The PDK used here is IHP SG13G2 with a modified .lib file: the timing, capacitance and power values were changed, while the .lef, .gds and wire RC files are unchanged. All results below are for the modified .lib, and differ from what the original PDK gives.

## config.mk

```make
export PLATFORM = ihp-sg13g2
export DESIGN_NAME = vc_drain_arbiter_flat
export DESIGN_NICKNAME = d
export VERILOG_FILES = /design/src/rtl/pcie_arb_pkg.sv /design/src/rtl/vc_drain_arbiter_if.sv /design/src/rtl/rr_picker.sv /design/src/rtl/vc_drain_arbiter.sv /design/src/flat_wrapper.sv
export SDC_FILE = /design/constraint.sdc
export NUM_CORES = 1
export LEC_CHECK = 0
export BUFFER_PORTS_ARGS = -buffer_cell sg13g2_buf_2
export CAP_MARGIN = 20
export CORE_ASPECT_RATIO = 1.1
export CORE_MARGIN = 20
export CORE_UTILIZATION = 49
export CTS_CLUSTER_DIAMETER = 30
export DETAILED_ROUTE_END_ITERATION = 7
export LIB_FILES = /design/modified/sg13g2_stdcell_typ_1p20V_25C.lib
export PLACE_DENSITY = 0.83
export SLEW_MARGIN = 0
export SYNTH_ARGS = -nofsm -noshare
export SYNTH_HDL_FRONTEND = slang
export SYNTH_SLANG_ARGS = --single-unit
```

## constraint.sdc

```tcl
create_clock -name clk -period 4.2 [get_ports clk]
set_clock_uncertainty 0.15 [all_clocks]
set_input_delay 1.05 -clock clk [delete_from_list [all_inputs] [get_ports clk]]
set_output_delay 1.05 -clock clk [all_outputs]
set_load 0.01 [all_outputs]
```

## src/rtl/pcie_arb_pkg.sv

```systemverilog
// Shared types for the channel-FIFO drain arbiter: channel count, FSM encoding
// and the channel index type.
package pcie_arb_pkg;

  localparam int NUM_VC = 8;

  typedef enum logic [1:0] {
    ST_IDLE  = 2'd0,
    ST_DRAIN = 2'd1,
    ST_HOLD  = 2'd2,
    ST_INIT  = 2'd3
  } arb_state_t;

  typedef logic [2:0] vc_idx_t;

endpackage

```

## src/rtl/vc_drain_arbiter_if.sv

```systemverilog
// Bundle between the arbiter, the eight channel FIFOs, the downstream FIFO and
// the link-control FSM. The arbiter side is the slave modport.
interface vc_drain_arbiter_if #(
  parameter int DATA_WIDTH   = 6,
  parameter int UMBRALES_L_H = 8
);
  logic                      init;
  logic [UMBRALES_L_H-1:0]   umbral_L;
  logic [UMBRALES_L_H-1:0]   umbral_H;
  logic [7:0]                empty_fifo;
  logic [8*DATA_WIDTH-1:0]   data_in;
  logic [UMBRALES_L_H-1:0]   dest_count;
  logic [7:0]                pop;
  logic [DATA_WIDTH-1:0]     data_out;
  logic                      valid_out;
  logic                      pause;
  logic [2:0]                grant_idx;

  modport slave (
    input  init, umbral_L, umbral_H, empty_fifo, data_in, dest_count,
    output pop, data_out, valid_out, pause, grant_idx
  );

  modport master (
    output init, umbral_L, umbral_H, empty_fifo, data_in, dest_count,
    input  pop, data_out, valid_out, pause, grant_idx
  );
endinterface

```

## src/rtl/rr_picker.sv

```systemverilog
// Rotating find-first-set: the first requester after i_ptr (wrapping, ending at
// i_ptr itself) wins. Purely combinational.
module rr_picker
  import pcie_arb_pkg::*;
(
  input  logic [NUM_VC-1:0] i_req,
  input  vc_idx_t           i_ptr,
  output logic [NUM_VC-1:0] o_gnt,
  output vc_idx_t           o_idx,
  output logic              o_any
);

  logic    w_found;
  vc_idx_t w_cand;

  always_comb begin
    o_gnt   = '0;
    o_idx   = '0;
    o_any   = |i_req;
    w_found = 1'b0;
    w_cand  = '0;
    for (int k = 1; k <= NUM_VC; k++) begin
      // k == NUM_VC wraps to i_ptr itself, the lowest-priority slot.
      w_cand = i_ptr + vc_idx_t'(k);
      if (!w_found && i_req[w_cand]) begin
        w_found        = 1'b1;
        o_idx          = w_cand;
        o_gnt[w_cand]  = 1'b1;
      end
    end
  end

endmodule

```

## src/rtl/vc_drain_arbiter.sv

```systemverilog
// Drains eight channel FIFOs into one downstream FIFO, one word per cycle,
// round-robin, throttled by hysteresis on downstream occupancy.
// Define VC0_PRIORITY_EN to make channel 0 strict priority over channels 1-7.
module vc_drain_arbiter
  import pcie_arb_pkg::*;
#(
  parameter int DATA_WIDTH   = 6,
  parameter int UMBRALES_L_H = 8
) (
  input  logic              clk,
  input  logic              reset,
  vc_drain_arbiter_if.slave bus,
  output arb_state_t        o_dbg_state
);

  // Handshake: pop[i] is a single-cycle read strobe, the FIFO word follows one
  // cycle later; valid_out is the downstream push with no ready, backpressure
  // comes only from the pause hysteresis on dest_count.

  arb_state_t              r_state, w_state_nxt;
  logic                    r_pause;
  vc_idx_t                 r_last_grant;
  logic                    r_pop_d;
  vc_idx_t                 r_idx_d;
  logic [DATA_WIDTH-1:0]   r_data_out;
  logic                    r_valid_out;

  logic [UMBRALES_L_H-1:0] w_dest, w_thr_l, w_thr_h;
  logic [NUM_VC-1:0]       w_req, w_rr_gnt, w_pick_gnt;
  vc_idx_t                 w_rr_idx, w_pick_idx;
  logic                    w_any_req, w_pop_en, w_upd_lg;

  assign w_dest  = bus.dest_count;
  assign w_thr_l = bus.umbral_L;
  assign w_thr_h = bus.umbral_H;
  assign w_req   = ~bus.empty_fifo;

  rr_picker u_picker (
    .i_req (w_req),
    .i_ptr (r_last_grant),
    .o_gnt (w_rr_gnt),
    .o_idx (w_rr_idx),
    .o_any (w_any_req)
  );

  assign w_pop_en = (r_state == ST_DRAIN) && !r_pause && !bus.init && !reset && w_any_req;

`ifdef VC0_PRIORITY_EN
  // Channel 0 bypasses the rotation and leaves the pointer where 1-7 left it.
  assign w_pick_gnt = w_req[0] ? 8'h01 : w_rr_gnt;
  assign w_pick_idx = w_req[0] ? vc_idx_t'(0) : w_rr_idx;
  assign w_upd_lg   = w_pop_en && !w_req[0];
`else
  assign w_pick_gnt = w_rr_gnt;
  assign w_pick_idx = w_rr_idx;
  assign w_upd_lg   = w_pop_en;
`endif

  assign bus.pop       = w_pop_en ? w_pick_gnt : '0;
  assign bus.data_out  = r_data_out;
  assign bus.valid_out = r_valid_out;
  assign bus.pause     = r_pause;
  assign bus.grant_idx = r_last_grant;
  assign o_dbg_state   = r_state;

  // Set wins over clear when the thresholds overlap.
  always_ff @(posedge clk) begin
    if (reset) begin
      r_pause <= 1'b0;
    end else if (w_dest >= w_thr_h) begin
      r_pause <= 1'b1;
    end else if (w_dest <= w_thr_l) begin
      r_pause <= 1'b0;
    end
  end

  always_ff @(posedge clk) begin
    if (reset) begin
      r_state <= ST_IDLE;
    end else begin
      r_state <= w_state_nxt;
    end
  end

  always_comb begin
    w_state_nxt = r_state;
    if (bus.init) begin
      w_state_nxt = ST_INIT;
    end else begin
      case (r_state)
        ST_IDLE:  if (w_any_req && !r_pause) w_state_nxt = ST_DRAIN;
        ST_DRAIN: begin
          if (r_pause)         w_state_nxt = ST_HOLD;
          else if (!w_any_req) w_state_nxt = ST_IDLE;
        end
        ST_HOLD:  if (!r_pause) w_state_nxt = w_any_req ? ST_DRAIN : ST_IDLE;
        ST_INIT:  w_state_nxt = ST_IDLE;
        default:  w_state_nxt = ST_IDLE;
      endcase
    end
  end

  // Two-stage read pipeline: pop edge, then capture of the FIFO's read data.
  always_ff @(posedge clk) begin
    if (reset) begin
      r_last_grant <= vc_idx_t'(7);
      r_pop_d      <= 1'b0;
      r_idx_d      <= '0;
      r_valid_out  <= 1'b0;
      r_data_out   <= '0;
    end else begin
      r_pop_d     <= w_pop_en;
      r_valid_out <= r_pop_d;
      if (w_pop_en) r_idx_d      <= w_pick_idx;
      if (w_upd_lg) r_last_grant <= w_pick_idx;
      if (r_pop_d)  r_data_out   <= bus.data_in[32'(r_idx_d) * DATA_WIDTH +: DATA_WIDTH];
    end
  end

endmodule

```

## src/flat_wrapper.sv

```systemverilog
// flat-port wrapper written by rule: the top's interface ports become plain ports
module vc_drain_arbiter_flat import pcie_arb_pkg::*;
#(
  parameter int DATA_WIDTH   = 6,
  parameter int UMBRALES_L_H = 8
)
  (clk, reset, o_dbg_state, bus_init, bus_umbral_L, bus_umbral_H, bus_empty_fifo, bus_data_in, bus_dest_count, bus_pop, bus_data_out, bus_valid_out, bus_pause, bus_grant_idx);
  vc_drain_arbiter_if #(.DATA_WIDTH(DATA_WIDTH), .UMBRALES_L_H(UMBRALES_L_H)) bus_i ();
  input  logic clk;
  input  logic reset;
  output arb_state_t o_dbg_state;
  input wire logic [$bits(bus_i.init)-1:0] bus_init;
  input wire logic [$bits(bus_i.umbral_L)-1:0] bus_umbral_L;
  input wire logic [$bits(bus_i.umbral_H)-1:0] bus_umbral_H;
  input wire logic [$bits(bus_i.empty_fifo)-1:0] bus_empty_fifo;
  input wire logic [$bits(bus_i.data_in)-1:0] bus_data_in;
  input wire logic [$bits(bus_i.dest_count)-1:0] bus_dest_count;
  output wire logic [$bits(bus_i.pop)-1:0] bus_pop;
  output wire logic [$bits(bus_i.data_out)-1:0] bus_data_out;
  output wire logic [$bits(bus_i.valid_out)-1:0] bus_valid_out;
  output wire logic [$bits(bus_i.pause)-1:0] bus_pause;
  output wire logic [$bits(bus_i.grant_idx)-1:0] bus_grant_idx;
  assign bus_i.init = bus_init;
  assign bus_i.umbral_L = bus_umbral_L;
  assign bus_i.umbral_H = bus_umbral_H;
  assign bus_i.empty_fifo = bus_empty_fifo;
  assign bus_i.data_in = bus_data_in;
  assign bus_i.dest_count = bus_dest_count;
  assign bus_pop = bus_i.pop;
  assign bus_data_out = bus_i.data_out;
  assign bus_valid_out = bus_i.valid_out;
  assign bus_pause = bus_i.pause;
  assign bus_grant_idx = bus_i.grant_idx;
  vc_drain_arbiter #(.DATA_WIDTH(DATA_WIDTH), .UMBRALES_L_H(UMBRALES_L_H)) u_core (.clk(clk), .reset(reset), .bus(bus_i), .o_dbg_state(o_dbg_state));
endmodule
```

## ihp-sg13g2_excerpts/config.mk

```make
# Some lines of ihp-sg13g2/config.mk
# A value set with ?= is a default, which the design's own settings replace.
export DONT_USE_CELLS += \
sg13g2_lgcp_1 \
sg13g2_sighold \
sg13g2_slgcp_1 \
sg13g2_dfrbp_2
export MIN_ROUTING_LAYER    ?= Metal2
export MAX_ROUTING_LAYER    ?= Metal5
```

## ihp-sg13g2_excerpts/tech.lef

```lef
# Some lines of ihp-sg13g2/lef/sg13g2_tech.lef
LAYER Metal1
  TYPE ROUTING ;
  DIRECTION HORIZONTAL ;
  PITCH 0.42 ;
  WIDTH 0.16 ;
END Metal1
LAYER Metal2
  TYPE ROUTING ;
  DIRECTION VERTICAL ;
  PITCH 0.48 ;
  WIDTH 0.20 ;
END Metal2
LAYER Metal3
  TYPE ROUTING ;
  DIRECTION HORIZONTAL ;
  PITCH 0.42 ;
  WIDTH 0.20 ;
END Metal3
LAYER Metal4
  TYPE ROUTING ;
  DIRECTION VERTICAL ;
  PITCH 0.48 ;
  WIDTH 0.20 ;
END Metal4
LAYER Metal5
  TYPE ROUTING ;
  DIRECTION HORIZONTAL ;
  PITCH 0.42 ;
  WIDTH 0.20 ;
END Metal5
# Some lines of ihp-sg13g2/lef/sg13g2_stdcell.lef
SITE CoreSite
  CLASS CORE ;
  SIZE 0.48 BY 3.78 ;
END CoreSite
```

## ihp-sg13g2_excerpts/setRC.tcl

```tcl
# Some lines of ihp-sg13g2/setRC.tcl
# Resistance in kohm and capacitance in pF, per um of wire. Final timing uses extracted values instead.
set_layer_rc -layer Metal2 -resistance 2.53519E-03 -capacitance 1.69121E-04
set_layer_rc -layer Metal3 -resistance 1.54329E-03 -capacitance 1.82832E-04
set_layer_rc -layer Metal4 -resistance 6.31424E-04 -capacitance 1.66454E-04
set_layer_rc -layer Metal5 -resistance 6.84051E-04 -capacitance 8.57431E-05
set_wire_rc -signal -resistance 2.07259E-03 -capacitance 1.73072E-04
set_wire_rc -clock -resistance 2.48603E-03 -capacitance 1.44812E-04
```

## ihp-sg13g2_excerpts/modified/cells.lib

```liberty
/* modified .lib (not the original values) */
/* An excerpt, not the whole library; the values are the modified ones that the flow read. It holds,
   for a selection of cell families, the type with the most total area after synthesis (run 1). It
   also covers part of the worst setup path after synthesis (run 1). Some of that path's arcs have
   their delay table, with only the index points near the path's slews and loads. The other tables
   are samples, cut to their first index points. Other cells, attributes and tables are omitted. */
/* /design/modified/sg13g2_stdcell_typ_1p20V_25C.lib (modified) */
library (sg13g2_stdcell_typ_1p20V_25C) {
  delay_model : table_lookup;
  capacitive_load_unit (1,pf);
  leakage_power_unit : "1pW";
  time_unit : "1ns";
  voltage_unit : "1V";
  nom_voltage : 1.2;
  power_lut_template (POWER_7x7ds1) {
    variable_1 : input_transition_time;
    variable_2 : total_output_net_capacitance;
  }
  lu_table_template (TIMING_DELAY_7x7ds1) {
    variable_1 : input_net_transition;
    variable_2 : total_output_net_capacitance;
  }
  power_lut_template (passive_POWER_7x1ds1) {
    variable_1 : input_transition_time;
  }
  cell (sg13g2_a221oi_1) {
    area : 14.5152;
    cell_leakage_power : 165.749;
    pin (Y) {
      direction : "output";
      function : "!((A1*A2)+(B1*B2)+C1)";
      timing () {
        related_pin : "A1";
        timing_sense : negative_unate;
        timing_type : combinational;
        cell_rise (TIMING_DELAY_7x7ds1) {
          index_1 ("0.0186, 0.0966, 0.174");
          index_2 ("0.001, 0.0234, 0.039");
          values ( \
            "0.116401, 0.335012, 0.484964", \
            "0.147299, 0.368202, 0.518527", \
            "0.168744, 0.393221, 0.543865" \
          );
        }
      }
    }
    pin (A1) {
      direction : "input";
      capacitance : 0.00320387;
    }
    pin (A2) {
      direction : "input";
      capacitance : 0.00324267;
    }
    pin (B1) {
      direction : "input";
      capacitance : 0.00315849;
    }
    pin (B2) {
      direction : "input";
      capacitance : 0.00326224;
    }
    pin (C1) {
      direction : "input";
      capacitance : 0.00308437;
    }
  }
  cell (sg13g2_and2_1) {
    area : 9.072;
    cell_leakage_power : 304.118;
    pin (X) {
      direction : "output";
      function : "(A*B)";
      timing () {
        related_pin : "B";
        timing_sense : positive_unate;
        timing_type : combinational;
        cell_rise (TIMING_DELAY_7x7ds1) {
          index_1 ("0.0186, 0.0966, 0.174, 0.3294");
          index_2 ("0.001, 0.0234");
          values ( \
            "0.10984, 0.216546", \
            "0.157762, 0.265692", \
            "0.190433, 0.30022", \
            "0.237559, 0.351258" \
          );
        }
      }
    }
    pin (A) {
      direction : "input";
      capacitance : 0.00269511;
    }
    pin (B) {
      direction : "input";
      capacitance : 0.00268829;
    }
  }
  cell (sg13g2_buf_1) {
    area : 7.2576;
    cell_leakage_power : 137.896;
    pin (X) {
      direction : "output";
      function : "A";
    }
    pin (A) {
      direction : "input";
      capacitance : 0.00235393;
    }
  }
  cell (sg13g2_buf_4) {
    area : 14.5152;
    pin (X) {
      direction : "output";
      function : "A";
      timing () {
        related_pin : "A";
        timing_sense : positive_unate;
        timing_type : combinational;
        cell_fall (TIMING_DELAY_7x7ds1) {
          index_1 ("0.0186, 0.0966, 0.174");
          index_2 ("0.001, 0.0936");
          values ( \
            "0.0580735, 0.117781", \
            "0.0928559, 0.153501", \
            "0.115808, 0.178394" \
          );
        }
      }
    }
    pin (A) {
      direction : "input";
      capacitance : 0.00385024;
    }
  }
  cell (sg13g2_dfrbpq_1) {
    area : 48.9888;
    cell_leakage_power : 1072.08;
    pin (Q) {
      direction : "output";
      function : "IQ";
      timing () {
        related_pin : "CLK";
        timing_sense : non_unate;
        timing_type : rising_edge;
        cell_rise (TIMING_DELAY_7x7ds1) {
          index_1 ("0.0186, 0.0966, 0.174");
          index_2 ("0.001, 0.0234, 0.039");
          values ( \
            "0.206332, 0.292454, 0.349631", \
            "0.255926, 0.342807, 0.400137", \
            "0.289809, 0.37653, 0.433846" \
          );
        }
      }
    }
    pin (CLK) {
      direction : "input";
      capacitance : 0.00368367;
      internal_power () {
        rise_power (passive_POWER_7x1ds1) {
          index_1 ("0.0186, 0.0966, 0.174");
          values ( \
            "0.0123724, 0.0119398, 0.0119693" \
          );
        }
      }
    }
    pin (D) {
      direction : "input";
      capacitance : 0.00188809;
    }
    pin (RESET_B) {
      direction : "input";
      capacitance : 0.00676526;
    }
    ff (IQ,IQN) {
      clear : "RESET_B'";
      clocked_on : "CLK";
      next_state : "D";
    }
  }
  cell (sg13g2_inv_1) {
    area : 5.4432;
    cell_leakage_power : 88.2045;
    pin (Y) {
      direction : "output";
      function : "!(A)";
    }
    pin (A) {
      direction : "input";
      capacitance : 0.00349829;
    }
  }
  cell (sg13g2_inv_2) {
    area : 7.2576;
    pin (Y) {
      direction : "output";
      function : "!(A)";
      timing () {
        related_pin : "A";
        timing_sense : negative_unate;
        timing_type : combinational;
        cell_fall (TIMING_DELAY_7x7ds1) {
          index_1 ("0.0186, 0.0966, 0.174, 0.3294");
          index_2 ("0.001, 0.0468");
          values ( \
            "0.0237048, 0.0981837", \
            "0.0468788, 0.160631", \
            "0.0588582, 0.20713", \
            "0.0738879, 0.27657" \
          );
        }
      }
    }
    pin (A) {
      direction : "input";
      capacitance : 0.00692335;
    }
  }
  cell (sg13g2_mux4_1) {
    area : 38.1024;
    cell_leakage_power : 813.706;
    pin (X) {
      direction : "output";
      function : "(A0*(!S0*!S1))+(A1*(S0*!S1))+(A2*(!S0*S1))+(A3*(S0*S1))";
      timing () {
        related_pin : "A3";
        timing_sense : positive_unate;
        timing_type : combinational;
        cell_fall (TIMING_DELAY_7x7ds1) {
          index_1 ("0.0186, 0.0966, 0.174");
          index_2 ("0.001, 0.0234");
          values ( \
            "0.250603, 0.368783", \
            "0.295253, 0.413227", \
            "0.331633, 0.450404" \
          );
        }
      }
      internal_power () {
        related_pin : "S1";
        rise_power (POWER_7x7ds1) {
          index_1 ("0.0186, 0.0966");
          index_2 ("0.001, 0.0234");
          values ( \
            "0.0115265, 0.0119903", \
            "0.0119813, 0.012543" \
          );
        }
      }
    }
    pin (A0) {
      direction : "input";
      capacitance : 0.0035893;
    }
    pin (A1) {
      direction : "input";
      capacitance : 0.00356006;
    }
    pin (A2) {
      direction : "input";
      capacitance : 0.00358755;
    }
    pin (A3) {
      direction : "input";
      capacitance : 0.00366722;
    }
    pin (S0) {
      direction : "input";
      capacitance : 0.0106409;
    }
    pin (S1) {
      direction : "input";
      capacitance : 0.00647328;
    }
  }
  cell (sg13g2_nand2_1) {
    area : 7.2576;
    cell_leakage_power : 173.866;
    pin (Y) {
      direction : "output";
      function : "!(A*B)";
      timing () {
        related_pin : "A";
        timing_sense : negative_unate;
        timing_type : combinational;
        cell_rise (TIMING_DELAY_7x7ds1) {
          index_1 ("0.0186, 0.0966, 0.174");
          index_2 ("0.001, 0.0234");
          values ( \
            "0.0254442, 0.0972835", \
            "0.0489503, 0.145055", \
            "0.0606808, 0.182905" \
          );
        }
      }
    }
    pin (A) {
      direction : "input";
      capacitance : 0.00415574;
    }
    pin (B) {
      direction : "input";
      capacitance : 0.00428849;
    }
  }
  cell (sg13g2_nor2_1) {
    area : 7.2576;
    cell_leakage_power : 152.579;
    pin (Y) {
      direction : "output";
      function : "!(A+B)";
      timing () {
        related_pin : "A";
        timing_sense : negative_unate;
        timing_type : combinational;
        cell_rise (TIMING_DELAY_7x7ds1) {
          index_1 ("0.0186, 0.0966, 0.174");
          index_2 ("0.001, 0.0234, 0.039");
          values ( \
            "0.0390115, 0.160813, 0.244307", \
            "0.0610179, 0.189757, 0.273533", \
            "0.0729752, 0.215012, 0.299856" \
          );
        }
      }
    }
    pin (A) {
      direction : "input";
      capacitance : 0.00395288;
    }
    pin (B) {
      direction : "input";
      capacitance : 0.00379478;
    }
  }
  cell (sg13g2_o21ai_1) {
    area : 9.072;
    cell_leakage_power : 138.038;
    pin (Y) {
      direction : "output";
      function : "!((A1+A2)*B1)";
      timing () {
        related_pin : "A2";
        timing_sense : negative_unate;
        timing_type : combinational;
        cell_rise (TIMING_DELAY_7x7ds1) {
          index_1 ("0.0186, 0.0966");
          index_2 ("0.001, 0.0234");
          values ( \
            "0.0918196, 0.339691", \
            "0.137999, 0.395627" \
          );
        }
      }
      internal_power () {
        related_pin : "B1";
        rise_power (POWER_7x7ds1) {
          index_1 ("0.0186, 0.0966");
          index_2 ("0.001, 0.0234, 0.039");
          values ( \
            "0.00252016, 0.0032844, 0.00327306", \
            "0.00229194, 0.00293317, 0.00299116" \
          );
        }
      }
    }
    pin (A1) {
      direction : "input";
      capacitance : 0.0032704;
    }
    pin (A2) {
      direction : "input";
      capacitance : 0.00324038;
    }
    pin (B1) {
      direction : "input";
      capacitance : 0.00311334;
    }
  }
  cell (sg13g2_or2_1) {
    area : 9.072;
    pin (X) {
      direction : "output";
      function : "(A+B)";
      timing () {
        related_pin : "A";
        timing_sense : positive_unate;
        timing_type : combinational;
        cell_fall (TIMING_DELAY_7x7ds1) {
          index_1 ("0.0186, 0.0966");
          index_2 ("0.001, 0.0234, 0.039");
          values ( \
            "0.116838, 0.198294, 0.243689", \
            "0.153831, 0.236323, 0.281759" \
          );
        }
      }
    }
    pin (A) {
      direction : "input";
      capacitance : 0.00278969;
    }
    pin (B) {
      direction : "input";
      capacitance : 0.00259575;
    }
  }
  cell (sg13g2_or3_1) {
    area : 12.7008;
    cell_leakage_power : 169.473;
    pin (X) {
      direction : "output";
      function : "(A+B+C)";
    }
    pin (A) {
      direction : "input";
      capacitance : 0.00293148;
    }
    pin (B) {
      direction : "input";
      capacitance : 0.00285622;
    }
    pin (C) {
      direction : "input";
      capacitance : 0.00271548;
    }
  }
  cell (sg13g2_tiehi) {
    area : 7.2576;
    cell_leakage_power : 127.745;
    pin (L_HI) {
      direction : "output";
      function : "1";
    }
  }
  cell (sg13g2_xor2_1) {
    area : 14.5152;
    cell_leakage_power : 275.377;
    pin (X) {
      direction : "output";
      function : "(A^B)";
      timing () {
        related_pin : "A";
        timing_sense : non_unate;
        timing_type : combinational;
        cell_rise (TIMING_DELAY_7x7ds1) {
          index_1 ("0.0186, 0.0966, 0.174");
          index_2 ("0.001, 0.0234, 0.039");
          values ( \
            "0.0599007, 0.19448, 0.286654", \
            "0.0890864, 0.228242, 0.320716", \
            "0.106947, 0.256663, 0.34991" \
          );
        }
      }
    }
    pin (A) {
      direction : "input";
      capacitance : 0.00712413;
    }
    pin (B) {
      direction : "input";
      capacitance : 0.00636816;
    }
  }
}
```

The following results are with the modified .lib, not the original.
After elaboration in Yosys (flattened, before gate mapping)
Index checks and enable logic that the tools add are counted.
{ "word_totals": {"elab_cells": 147, "output_inout_bits": 21, "regBits": 17} }
{ "classes": {"eq_ne": 6, "n_reduce_logical": 34, "magnitude_cmp": 18, "shift": 1, "mux": 65, "bitwise": 8, "n_mul": 1, "n_addsub": 7} }
{ "ops": {"columns": ["op", "n"], "rows": [
  ["$mux W8", 9],
  ["$or A8 B8 Y8", 7],
  ["$shiftx A48 B7 Y6", 1],
  ["$lt A3 B4 Y1 const B", 8],
  ["$mux W1", 26],
  ["$bmux W1 S3", 8],
  ["$demux W1 S3", 8],
  ["$ge A3 B1 Y1 const B", 8],
  ["$mux W3", 8],
  ["$logic_and A1 B1 Y1", 20],
  ["$add A3 B3 Y3 const B", 4],
  ["$logic_not A1 Y1", 10],
  ["$mux W2", 5],
  ["$ge A8 B8 Y1", 1],
  ["$le A8 B8 Y1", 1],
  ["$not A8 Y8", 1],
  ["$pmux W2 S4", 1],
  ["$reduce_or A8 Y1", 1],
  ["$add A3 B2 Y3 const B", 2],
  ["$mul A3 B2 Y5 const B", 1],
  ["$eq A2 B2 Y1 const B", 2],
  ["$ne A4 B3 Y1 const B", 1],
  ["$add A3 B1 Y3 const B", 1],
  ["$ne A3 B2 Y1 const B", 1],
  ["other kinds (5)", 5]
]} }

Longest topological paths before layout
Gate-level depths: netlist (run 1).
{ "depth": {"word_depth": 26, "ltp_mapped": 13} }

By module
Synthesis (run 1) repeated with hierarchy kept, for this count alone.
{ "unflattened": {"cells_unflattened": 398, "hier_area_um2": 5070.6} }
{ "by_module_without_submodules": {"columns": ["module", "cells_each", "n_inst", "area_per_inst_um2"], "rows": [
  ["vc_drain_arbiter", 167, 1, 2543.8],
  ["rr_picker", 231, 1, 2526.8]
]} }

Worst setup path after synthesis (run 1)
OpenSTA, ideal clock, no wires.
{ "synth_path": {"path_type": "input -> output", "startpoint": "input bus_empty_fifo[3]", "endpoint": "output bus_pop[0]", "arrival_ns": 2.911, "required_time_ns": 3.000, "path_stages": 10, "path_buffers": 2, "path_slack_ns": 0.089, "cell_sequence": "buf_2 > mux4_1 > inv_2 > mux2_2 > or2_1 > buf_4 > or4_1 > mux4_1 > o21ai_1 > and2_1"} }
{ "synth_via": {"elab_chain_len": 26, "elab_cells_between_ends": 56, "classes_between": "32 x mux; 8 x bitwise; 16 x reduce/logical"} }
{ "synth_lines": {"columns": ["element", "line", "rtl"], "rows": [
  ["start: declaration", "flat_wrapper.sv:15", "input wire logic [$bits(bus_i.empty_fifo)-1:0] bus_empty_fifo;"],
  ["$not A8 Y8 (*)", "vc_drain_arbiter.sv:36", "assign w_req = ~bus.empty_fifo;"],
  ["$bmux W1 S3", "rr_picker.sv:25", "if (!w_found && i_req[w_cand]) begin"],
  ["$mux W1 (not written as such)", "rr_picker.sv:25", null],
  ["$mux W1", "rr_picker.sv:25", null],
  ["$logic_not A1 Y1", "rr_picker.sv:25", null],
  ["$logic_and A1 B1 Y1", "rr_picker.sv:25", null],
  ["$mux W1", "rr_picker.sv:25", null],
  ["$logic_not A1 Y1", "rr_picker.sv:25", null],
  ["(+10 left out)", null, null],
  ["$mux W1", "rr_picker.sv:25", null],
  ["$logic_not A1 Y1", "rr_picker.sv:25", null],
  ["$logic_and A1 B1 Y1", "rr_picker.sv:25", null],
  ["$mux W1", "rr_picker.sv:25", null],
  ["$logic_not A1 Y1", "rr_picker.sv:25", null],
  ["$logic_and A1 B1 Y1", "rr_picker.sv:25", null],
  ["$mux W8", "rr_picker.sv:25", null],
  ["$mux W8 (*)", "vc_drain_arbiter.sv:59", "assign bus.pop = w_pop_en ? w_pick_gnt : '0;"],
  ["end: declaration", "flat_wrapper.sv:18", "output wire logic [$bits(bus_i.pop)-1:0] bus_pop;"]
]} }
Mark *: on every way between the ends. The rest lies on a longest branch, timed or not. The select of a mux whose other input is x is not followed.

Worst setup path in the final report (run 1)
{ "layout_path": {"startpoint": "input bus_empty_fifo[2]", "endpoint": "output bus_pop[0]"} }
The elaborated chain is that of the path after synthesis.

Use of the excerpt's cells after synthesis (run 1)
{ "synth_cells_by_type": {"columns": ["cell", "n", "area_um2"], "rows": [
  ["mux4_1", 27, 1028.8],
  ["dfrbpq_1", 17, 832.8],
  ["o21ai_1", 35, 317.5],
  ["nand2_1", 31, 225.0],
  ["nor2_1", 30, 217.7],
  ["a221oi_1", 11, 159.7],
  ["buf_1", 17, 123.4],
  ["inv_1", 22, 119.8],
  ["buf_4", 8, 116.1],
  ["and2_1", 12, 108.9],
  ["or3_1", 3, 38.1],
  ["xor2_1", 2, 29.0],
  ["or2_1", 3, 27.2],
  ["inv_2", 1, 7.3],
  ["tiehi", 1, 7.3],
  ["types not in the excerpt (24)", 133, 1556.5],
  ["all cells", 353, 4914.9]
]} }

Cell delays on the worst setup path before layout (run 1)
OpenSTA, ideal clock, no wires.
{ "synth_path_start": {"path_type": "input -> output", "port_arrival_ns": 1.0500} }
{ "synth_arcs": {"columns": ["cell", "pins", "edges", "in_slew_ns", "output_load_pF", "arc_delay_ns", "out_arrival_ns"], "rows": [
  ["buf_2", "A to X", "rise to rise", 0.0000, 0.0296, 0.0844, 1.1344],
  ["mux4_1", "A1 to X", "rise to rise", 0.0653, 0.0139, 0.2922, 1.4266],
  ["inv_2", "A to Y", "rise to fall", 0.1120, 0.0188, 0.0962, 1.5228],
  ["mux2_2", "A1 to X", "fall to fall", 0.0688, 0.0181, 0.2506, 1.7734],
  ["or2_1", "A to X", "fall to fall", 0.0870, 0.0037, 0.1591, 1.9325],
  ["buf_4", "A to X", "fall to fall", 0.0386, 0.0226, 0.0810, 2.0135],
  ["or4_1", "B to X", "fall to fall", 0.0304, 0.0036, 0.2463, 2.2598],
  ["mux4_1", "A3 to X", "fall to fall", 0.0565, 0.0062, 0.2999, 2.5597],
  ["o21ai_1", "A2 to Y", "fall to rise", 0.0719, 0.0027, 0.1432, 2.7029],
  ["and2_1", "B to X", "rise to rise", 0.1124, 0.0100, 0.2080, 2.9109]
]} }
{ "synth_path_end": {"arrival_ns": 2.9109, "required_time_ns": 3.0000, "path_slack_ns": 0.0891} }

The following results are with the modified .lib, not the original.
==> results of run 1 <==
-- metal layers --
| metal | track usage | vias to the layer above | share of wire |
|---|---|---|---|
| Metal5 | 0 | - | 0.0013 |
| Metal4 | 0.001629 | 4 | 0.058 |
| Metal3 | 0.1263 | 145 | 0.40 |
| Metal2 | 0.2367 | 1459 | 0.54 |
| Metal1 | - | 1622 | - |
-- worst max-delay path, delay by kind of cell --
kind / cells / cell delay [ns]
multiplexers: 3 / 0.87
AND/OR/NAND/NOR: 3 / 0.62
buffers and inverters: 3 / 0.23
AO/OA/AOI/OAI: 1 / 0.16
-- power by group --
part           switching, mW  internal [mW]  total [mW]
Combinational          0.162          0.179       0.341
Clock                 0.0468         0.0722       0.119
Sequential            0.0108          0.255       0.265
-- cells in the mapped netlist, drive strengths merged --
| master | number | area share |
|---|---|---|
| buf | 37 | 0.092 |
| o21ai | 35 | 0.065 |
| nand2 | 33 | 0.050 |
| nor2 | 31 | 0.047 |
| mux4 | 27 | 0.21 |
| inv | 24 | 0.033 |
| nand3 | 22 | 0.041 |
| nand2b | 21 | 0.039 |
| dfrbpq | 17 | 0.17 |
| a21oi | 16 | 0.030 |
| and2 | 12 | 0.022 |
| a221oi | 11 | 0.032 |
| nor3 | 9 | 0.020 |
| mux2 | 8 | 0.031 |
| a22oi | 7 | 0.015 |
| nand4 | 7 | 0.016 |
| nor2b | 6 | 0.011 |
| nor4 | 5 | 0.016 |
| a21o | 4 | 0.010 |
| nand3b | 4 | 0.010 |
| and3 | 3 | 0.0078 |
| or2 | 3 | 0.0055 |
| or3 | 3 | 0.0078 |
| and4 | 2 | 0.0059 |
| or4 | 2 | 0.0059 |
| xor2 | 2 | 0.0059 |
| tiehi | 1 | 0.0015 |
| xnor2 | 1 | 0.0030 |
-- path summary, 6_finish.rpt --
kind | start | endpoint | slack, ns
worst min-delay path | u_core.r_idx_d[1] | u_core.r_idx_d[1] | 0.31
worst max register to register | u_core.bus.grant_idx[1] | u_core.bus.grant_idx[1] | 1.08
worst max-delay path | bus_empty_fifo[2] | bus_pop[0] | 0.06
worst min register to register | u_core.r_idx_d[1] | u_core.r_idx_d[1] | 0.31
-- registers in the layout, indices dropped and copies added, names as in the netlist --
register and flops:
u_core.bus.grant_idx 3, u_core.bus.data_out 6, u_core.r_idx_d 3, u_core.bus.valid_out 1
u_core.bus.pause 1, u_core.o_dbg_state 2, u_core.r_pop_d 1
-- layout by cell type, fill, tap and decap left out, types with 21 or more instances in the layout --
| master | instances |
|---|---|
| buf_2 | 96 |
| buf_1 | 70 |
| o21ai_1 | 35 |
| nand2_1 | 30 |
| nor2_1 | 29 |
| mux4_1 | 27 |
| nand3_1 | 22 |
| inv_1 | 21 |
| nand2b_1 | 21 |
-- cell families (layout without fill, tap and decap cells) --
group,count (synthesis),in the layout,share of synthesized area
other cells,1,17,0.001477
mux,35,35,0.2403
xor+xnor,3,3,0.008860
flops,17,17,0.1694
simple gates,163,163,0.3031
buf+inv,61,206,0.1244
compound gates,73,73,0.1524
-- final cells by class --
cell class | instances | share of cell area
Tie cell | 17 | 0.01938
Multi-Input combinational cell | 274 | 0.5459
Sequential cell | 17 | 0.1308
Clock buffer | 8 | 0.01824
Inverter | 24 | 0.02566
Timing Repair Buffer | 174 | 0.2600
-- metrics by stage --
step | setup WS, ns | util | setup TNS [ns] | instances
final | 0.05617 | 0.6562 | 0 | 514
after global routing | -0.08675 | 0.6562 | -0.2729 | 514
after CTS | 0.02073 | 0.6218 | 0 | 498
after detailed placement | -0.002381 | 0.6091 | -0.002381 | 489
after global placement | 0.09616 | 0.6091 | 0 | 489
after floorplan | 0.08914 | - | 0 | 369
-- repair_timing --
| action | 4_1_cts | 5_1_grt |
|---|---|---|
| endpoints found under the hold margin | 0 | 0 |
| resized for setup | 0 | 26 |
| pin swaps | 1 | 7 |
| setup buffers | 1 | 16 |
| gates cloned | 0 | 0 |
| setup endpoints to repair | 1 | 8 |
==> results_dict.tcl, run 1 <==
set metrics [dict create \
    n_antenna_cell 0 \
    drt_wl_total_mm 13.39 \
    drive_above_1_share 0.2529 \
    finalSetupViolCount 0 \
    cpPeakStageDelay_ns 0.32 \
    ys_ff_latch 17 \
    fmax_mhz 241.3 \
    ys_types 39 \
    holdWs_ns 0.3112 \
    startpoint_type "primary input" \
    crit_type "in -> out" \
    worstMarginPinSlew_ns 0.5326 \
    hold_depth 2 \
    cpMaxStageDelayCell "mux4_1" \
    peakVddDrop_mv 1.001 \
    crit_path_end_kind "output pin" \
    gp_congestion 0.5834 \
    htree_num_levels 2 \
    n_tap_cell 0 \
    drc_errors 0 \
    wl_metal2_mm 7.259 \
    num_vias 3230 \
    p_per_area_nw_per_um2 114.1 \
    worstPathMaxFanout 7 \
    netlist_area_um2 4915 \
    crit_chain "buf_16 > mux4_1 > inv_2 > mux2_2 > or2_1 > or4_1 > mux4_1 > o21ai_1 > and2_1 > buf_2" \
    arrival_ns 2.94 \
    dr_wl_metal3_mm 5.331 \
    layout_min_cycle_time_ns 4.144 \
    overflow 0 \
    max_cap_violations 0 \
    drt.antenna.violating_nets 0 \
    multi_input_area_um2 3475 \
    grt_usage 0.08825 \
    cts_tree "built" \
    drv_fanout 0 \
    fin_crit_sh 0.9866 \
    core_um2 9700 \
    max-slew-margin-rel 0.7876 \
    power.leakage_nw 488.3 \
    metal4_length_um 781 \
    slew_violations 0 \
    synthCells 353 \
    die-area_um2 19650 \
    post_drt_via_cell_ratio 6.284 \
    grt_pass1_wl_mm 20.00 \
    finalPower_mw 0.7261 \
    drt_iter0_drc 267 \
    die_w_um 135.5 \
    outcome "completed" \
    grt_max_degree 9 \
    root_buffer "buf_4" \
    antenna_found_initial 0 \
    initial_core_util 0.5067 \
    worstPathRequired_ns 3.00 \
    finish.instance_area_um2 6365 \
    area_delta_synth_final_pct 29.49 \
    portBuffers 103 \
    dr.pass1.iters 4 \
    cts_hold_buffers 0 \
    worstHoldPathType "reg -> reg" \
    die_y_um 145.0 \
    clk_latency_ns 0.18 \
    wl_per_cell_um 26.05 \
    cp_common_cell "mux4_1" \
    cts_buffers 5 \
    clkTransAtPathRegs_ns 0.04 \
    dpl-instance-area_um2 5908 \
    ios 104 \
    fill_cells 513 \
    clockBufferDepth 2 \
    grt_pass1_vias 3077 \
    finish.net_count 596 \
    hpwl_mm 10.98 \
    seq_area_frac_synth 0.1694 \
    rsz0062_at_grt "yes" \
    cts.sinks 17 \
    yosysWarnings 1 \
    rows 27 \
    r2r_cells 12 \
    regArea_um2 832.8 \
    hold_viol 0 \
    syn_area_per_cell_um2 13.92 \
]
Note: power is estimated with default switching activity, not from simulation.
==> inputs of run 2 (changes only) <==
- CORE_UTILIZATION: 49 -> 45
- PLACE_DENSITY: 0.83 -> 0.78
The following results are with the modified .lib, not the original.
==> run 2 against run 1 <==
Effect of this change:
- sequential share of layout area up 0.45 points
- final cell count down 1.9%
- first-iteration DRC count down 23%
- maximum frequency down 0.94%
- register-to-register slack better by 0.12 ns
- flip-flop and latch count unchanged
- critical endpoint unchanged
- highest routed layer is now Metal4
==> results_dict.tcl, run 2 (synthesized netlist as in run 1, its figures left out) <==
set metrics [dict create \
    grt_pass1_vias 3044 \
    startpoint_type "primary input" \
    largest_reg_flops 6 \
    layout_min_cycle_time_ns 4.183 \
    clk_latency_ns 0.17 \
    finalWorstSetupSlack_ns 0.01694 \
    drt_wl_total_mm 13.14 \
    drt.antenna.violating_nets 0 \
    p_switching_mw 0.2170 \
    dr_wl_metal3_mm 5.266 \
    wl_per_cell_um 26.08 \
    fin_crit_sh 0.9960 \
    clkTransAtPathRegs_ns 0.04 \
    p_clk_frac 0.168 \
    max_cap_violations 0 \
    dpl-instance-area_um2 5902 \
    initial_core_util 0.4674 \
    place_ws_ns 0.01533 \
    fin_util 0.5852 \
    crit_chain "buf_4 > mux4_1 > inv_2 > mux2_2 > or2_1 > or4_1 > mux4_1 > o21ai_1 > and2_1 > buf_2" \
    cts.sinks 17 \
    r2r_slack_ns 1.20 \
    fmax_mhz 239.1 \
    grt_pass1_wl_mm 19.45 \
    drv_fanout 0 \
    worstPathRequired_ns 3.00 \
    holdWs_ns 0.3148 \
    combPwrFrac 0.461 \
    overflow 0 \
    p_int_mw 0.4962 \
    max-slew-margin-rel 0.7846 \
    swShare 0.3040 \
    slew_violations 0 \
    mostFrequentLayoutCell "buf_2" \
    die_w_um 139.6 \
    cpMaxStageDelayCell "mux4_1" \
    worstHoldPathType "reg -> reg" \
    worstPathMaxFanout 7 \
    cts_buffers 5 \
    p_per_area_nw_per_um2 116.0 \
    power.leakage_nw 608.9 \
    cpPeakStageDelay_ns 0.33 \
    clockBufferDepth 2 \
    finish.instance_area_um2 6154 \
    layout_common_cells "97 x buf_2, 58 x buf_1, 35 x o21ai_1" \
    core_um2 10520 \
    rows 28 \
    worstMarginPinSlew_ns 0.5402 \
    die_y_um 149.6 \
    htree_num_levels 2 \
    n_antenna_cell 0 \
    drt_iter0_drc 206 \
    finalSetupViolCount 0 \
    hold_viol 0 \
    arrival_ns 2.98 \
    path_buf_inv 3 \
    drc_errors 0 \
    grt_usage 0.08117 \
    finish.net_count 586 \
    die-area_um2 20890 \
    finalPower_mw 0.7139 \
    crit_path_end_kind "output pin" \
    cp_top_family "multiplexers" \
    peakVddDrop_mv 1.734 \
    crit_type "in -> out" \
    root_buffer "buf_4" \
    p_seq_frac 0.371 \
    ios 104 \
    gp_congestion 0.5787 \
    area_delta_synth_final_pct 25.21 \
    cts_tree "built" \
    dr.pass1.iters 4 \
    outcome "completed" \
    num_vias 3135 \
    n_tap_cell 0 \
    portBuffers 103 \
    antenna_found_initial 0 \
    metal4_length_um 743 \
    drive_above_1_share 0.2579 \
    cp_common_cell "mux4_1" \
    hpwl_mm 11.05 \
    grt_max_degree 9 \
    post_drt_via_cell_ratio 6.220 \
    cts_hold_buffers 0 \
    wl_metal2_mm 7.132 \
]
==> run 2: metal layers <==
metal,GRT usage,up-vias,part of all wire
Metal1,-,1605,-
Metal2,0.2166,1410,0.54
Metal3,0.1168,120,0.40
Metal4,0.005965,0,0.057
Metal5,0,-,0
==> run 2: cell type report <==
| class | count | area (um2) |
|---|---|---|
| multi-input combinational | 274 | 3469 |
| fill | 626 | 4362 |
| sequential | 17 | 832.8 |
| timing repair buffer | 164 | 1450 |
| inverter | 24 | 163.3 |
| clock buffer | 8 | 116.1 |
| tie | 17 | 123.4 |
==> run 2: metrics by stage <==
step,setup TNS [ns],std cells
final,0,504
after CTS,0,496
after floorplan,0,369
after global routing,-0.1081,504
after detailed placement,0,488
after global placement,0,488
==> run 2: repair_timing <==
action | CTS | global route
endpoints found under the setup margin | 0 | 8
setup buffers | 0 | 8
gates resized for setup | 0 | 15
==> run 2: power groups by stage <==
stage / Sequential [mW] / Clock (mW) / Combinational, mW
final: 0.265 / 0.120 / 0.329
after global routing: 0.266 / 0.129 / 0.350
after CTS: 0.265 / 0.122 / 0.315
after detailed placement: 0.268 / 0 / 0.314
after global placement: 0.267 / 0 / 0.308
after floorplan: 0.265 / 0 / 0.247
==> run 2: worst paths after layout <==
| kind | from | depth (start not counted) | endpoint |
|---|---|---|---|
| worst max-delay path | bus_empty_fifo[6] | 10 | bus_pop[0] |
| worst max register to register | u_core.bus.grant_idx[0] | 12 | u_core.bus.grant_idx[1] |
| worst min register to register | u_core.bus.data_out[4] | 2 | u_core.bus.data_out[4] |
| worst min-delay path | u_core.bus.data_out[4] | 2 | u_core.bus.data_out[4] |
==> run 2: tightest hold or removal path, delay by kind of cell (launching register included) <==
| family | cells | cell delay (ns) |
|---|---|---|
| flip-flops | 1 | 0.24 |
| AO/OA/AOI/OAI | 1 | 0.15 |
| AND/OR/NAND/NOR | 1 | 0.04 |
==> inputs of run 3 (changes only) <==
- CORE_UTILIZATION: 45 -> 40
- PLACE_DENSITY: 0.78 -> 0.71
The following results are with the modified .lib, not the original.
==> run 3 against run 2 <==
Effect of this change:
- combinational power up 3%
- critical endpoint unchanged
- largest cell class unchanged
- utilization down 5.6 points
- wire length decreased by 0.11%
- highest routed layer unchanged
- design area is 2.4% higher
- maximum frequency grew 2.1%
==> results_dict.tcl, run 3 (synthesized netlist as in run 1, its figures left out) <==
set metrics [dict create \
    outcome "completed" \
    worstHoldPathType "reg -> reg" \
    fin_util 0.5288 \
    wl_per_cell_um 25.79 \
    dpl-instance-area_um2 5902 \
    die_y_um 156.3 \
    largest_reg_flops 6 \
    clkTransAtPathRegs_ns 0.04 \
    n_antenna_cell 0 \
    finalSetupTns_ns 0 \
    hpwl_mm 10.98 \
    dr.pass1.iters 4 \
    root_buffer "buf_4" \
    layout_min_cycle_time_ns 4.098 \
    startpoint_type "primary input" \
    mostFrequentLayoutCell "buf_2" \
    peakVddDrop_mv 1.472 \
    cts_tree "built" \
    die_w_um 145.7 \
    grt_max_degree 9 \
    num_vias 3038 \
    core_um2 11920 \
    overflow 0 \
    layout_common_cells "97 x buf_2, 64 x buf_1, 35 x o21ai_1" \
    clk_latency_ns 0.18 \
    cts_buffers 5 \
    fmax_mhz 244.1 \
    crit_type "in -> out" \
    antenna_found_initial 0 \
    drt_iter0_drc 190 \
    drt_wl_total_mm 13.13 \
    n_tap_cell 0 \
    post_drt_via_cell_ratio 5.969 \
    htree_num_levels 2 \
    dr_wl_metal3_mm 5.371 \
    worstPathRequired_ns 3.00 \
    fill_cells 732 \
    power.leakage_nw 781.6 \
    max_cap_violations 0 \
    max-slew-margin-rel 0.8107 \
    hold_viol 0 \
    cts.sinks 17 \
    holdWs_ns 0.3220 \
    finish.net_count 591 \
    metal4_length_um 384 \
    grt_usage 0.07339 \
    drc_errors 0 \
    rsz0062_at_grt "yes" \
    finish.instance_area_um2 6303 \
    worstMarginPinSlew_ns 0.4748 \
    finalSetupViolCount 0 \
    rows 30 \
    gp_congestion 0.5808 \
    drt.antenna.violating_nets 0 \
    slew_violations 0 \
    p_per_area_nw_per_um2 114.9 \
    arrival_ns 2.90 \
    portBuffers 103 \
    fin_crit_sh 0.9756 \
    drive_above_1_share 0.2534 \
    wl_metal2_mm 7.371 \
    clockBufferDepth 2 \
    area_delta_synth_final_pct 28.24 \
    die-area_um2 22770 \
    grt_pass1_vias 2996 \
    drv_fanout 0 \
    crit_path_end_kind "output pin" \
    cts_hold_buffers 0 \
    grt_pass1_wl_mm 19.27 \
    initial_core_util 0.4123 \
    worstPathMaxFanout 8 \
    ios 104 \
]
## run 3: cell types whose count changed in the layout (fill, tap and decap cells not counted), moves of 3 or more
cell    change
buf_8       +3
buf_1       +6
buf_4       -7
buf_16      +3
## run 3: cell type report
cell class                 instances  area [um2]  area share
clock buffer                       8       116.1     0.01842
sequential                        17       832.8      0.1321
tie                               17       123.4     0.01957
inverter                          24       161.5     0.02562
multi-input combinational        274        3471      0.5507
timing repair buffer             169        1598      0.2536
## run 3: worst paths after layout
| path | start | to | slack (ns) | depth (start not counted) |
|---|---|---|---|---|
| worst max-delay path | bus_empty_fifo[3] | bus_pop[0] | 0.10 | 10 |
| worst min-delay path | u_core.bus.data_out[5] | u_core.bus.data_out[5] | 0.32 | 2 |
| worst max register to register | u_core.bus.grant_idx[0] | u_core.bus.grant_idx[1] | 1.22 | 11 |
| worst min register to register | u_core.bus.data_out[5] | u_core.bus.data_out[5] | 0.32 | 2 |
## run 3: critical path: stages
cell     delay, ns
buf_8         0.06
mux4_1        0.26
mux2_2        0.25
nand2_2       0.08
or2_1         0.16
or4_1         0.28
mux4_1        0.31
o21ai_1       0.16
and2_1        0.19
buf_2         0.09
## run 3: what timing repair did
item                       in CTS  in global routing
setup endpoints to repair       0                  4
resized for setup               0                 23
setup buffers                   0                 13
## run 3: metrics by stage
step	std cells	power (mW)	setup slack, ns
2_1_floorplan	369	0.5119	0.08914
3_3_place_gp	488	0.5777	0.09331
3_5_place_dp	488	0.5824	0.04310
4_1_cts	496	0.7028	0.04043
5_1_grt	509	0.7546	-0.02876
6_report	509	0.7243	0.1025
## run 3: routing by layer
metal	share of wire	global-route usage
Metal5	0	0
Metal2	0.56	0.1971
Metal4	0.029	0
Metal3	0.41	0.1086
## run 3: power by group
part	switching, mW	total (mW)	internal, mW
sequential	0.0104	0.265	0.255
combinational	0.161	0.338	0.177
clock	0.0484	0.121	0.0722
total	0.219	0.724	0.504
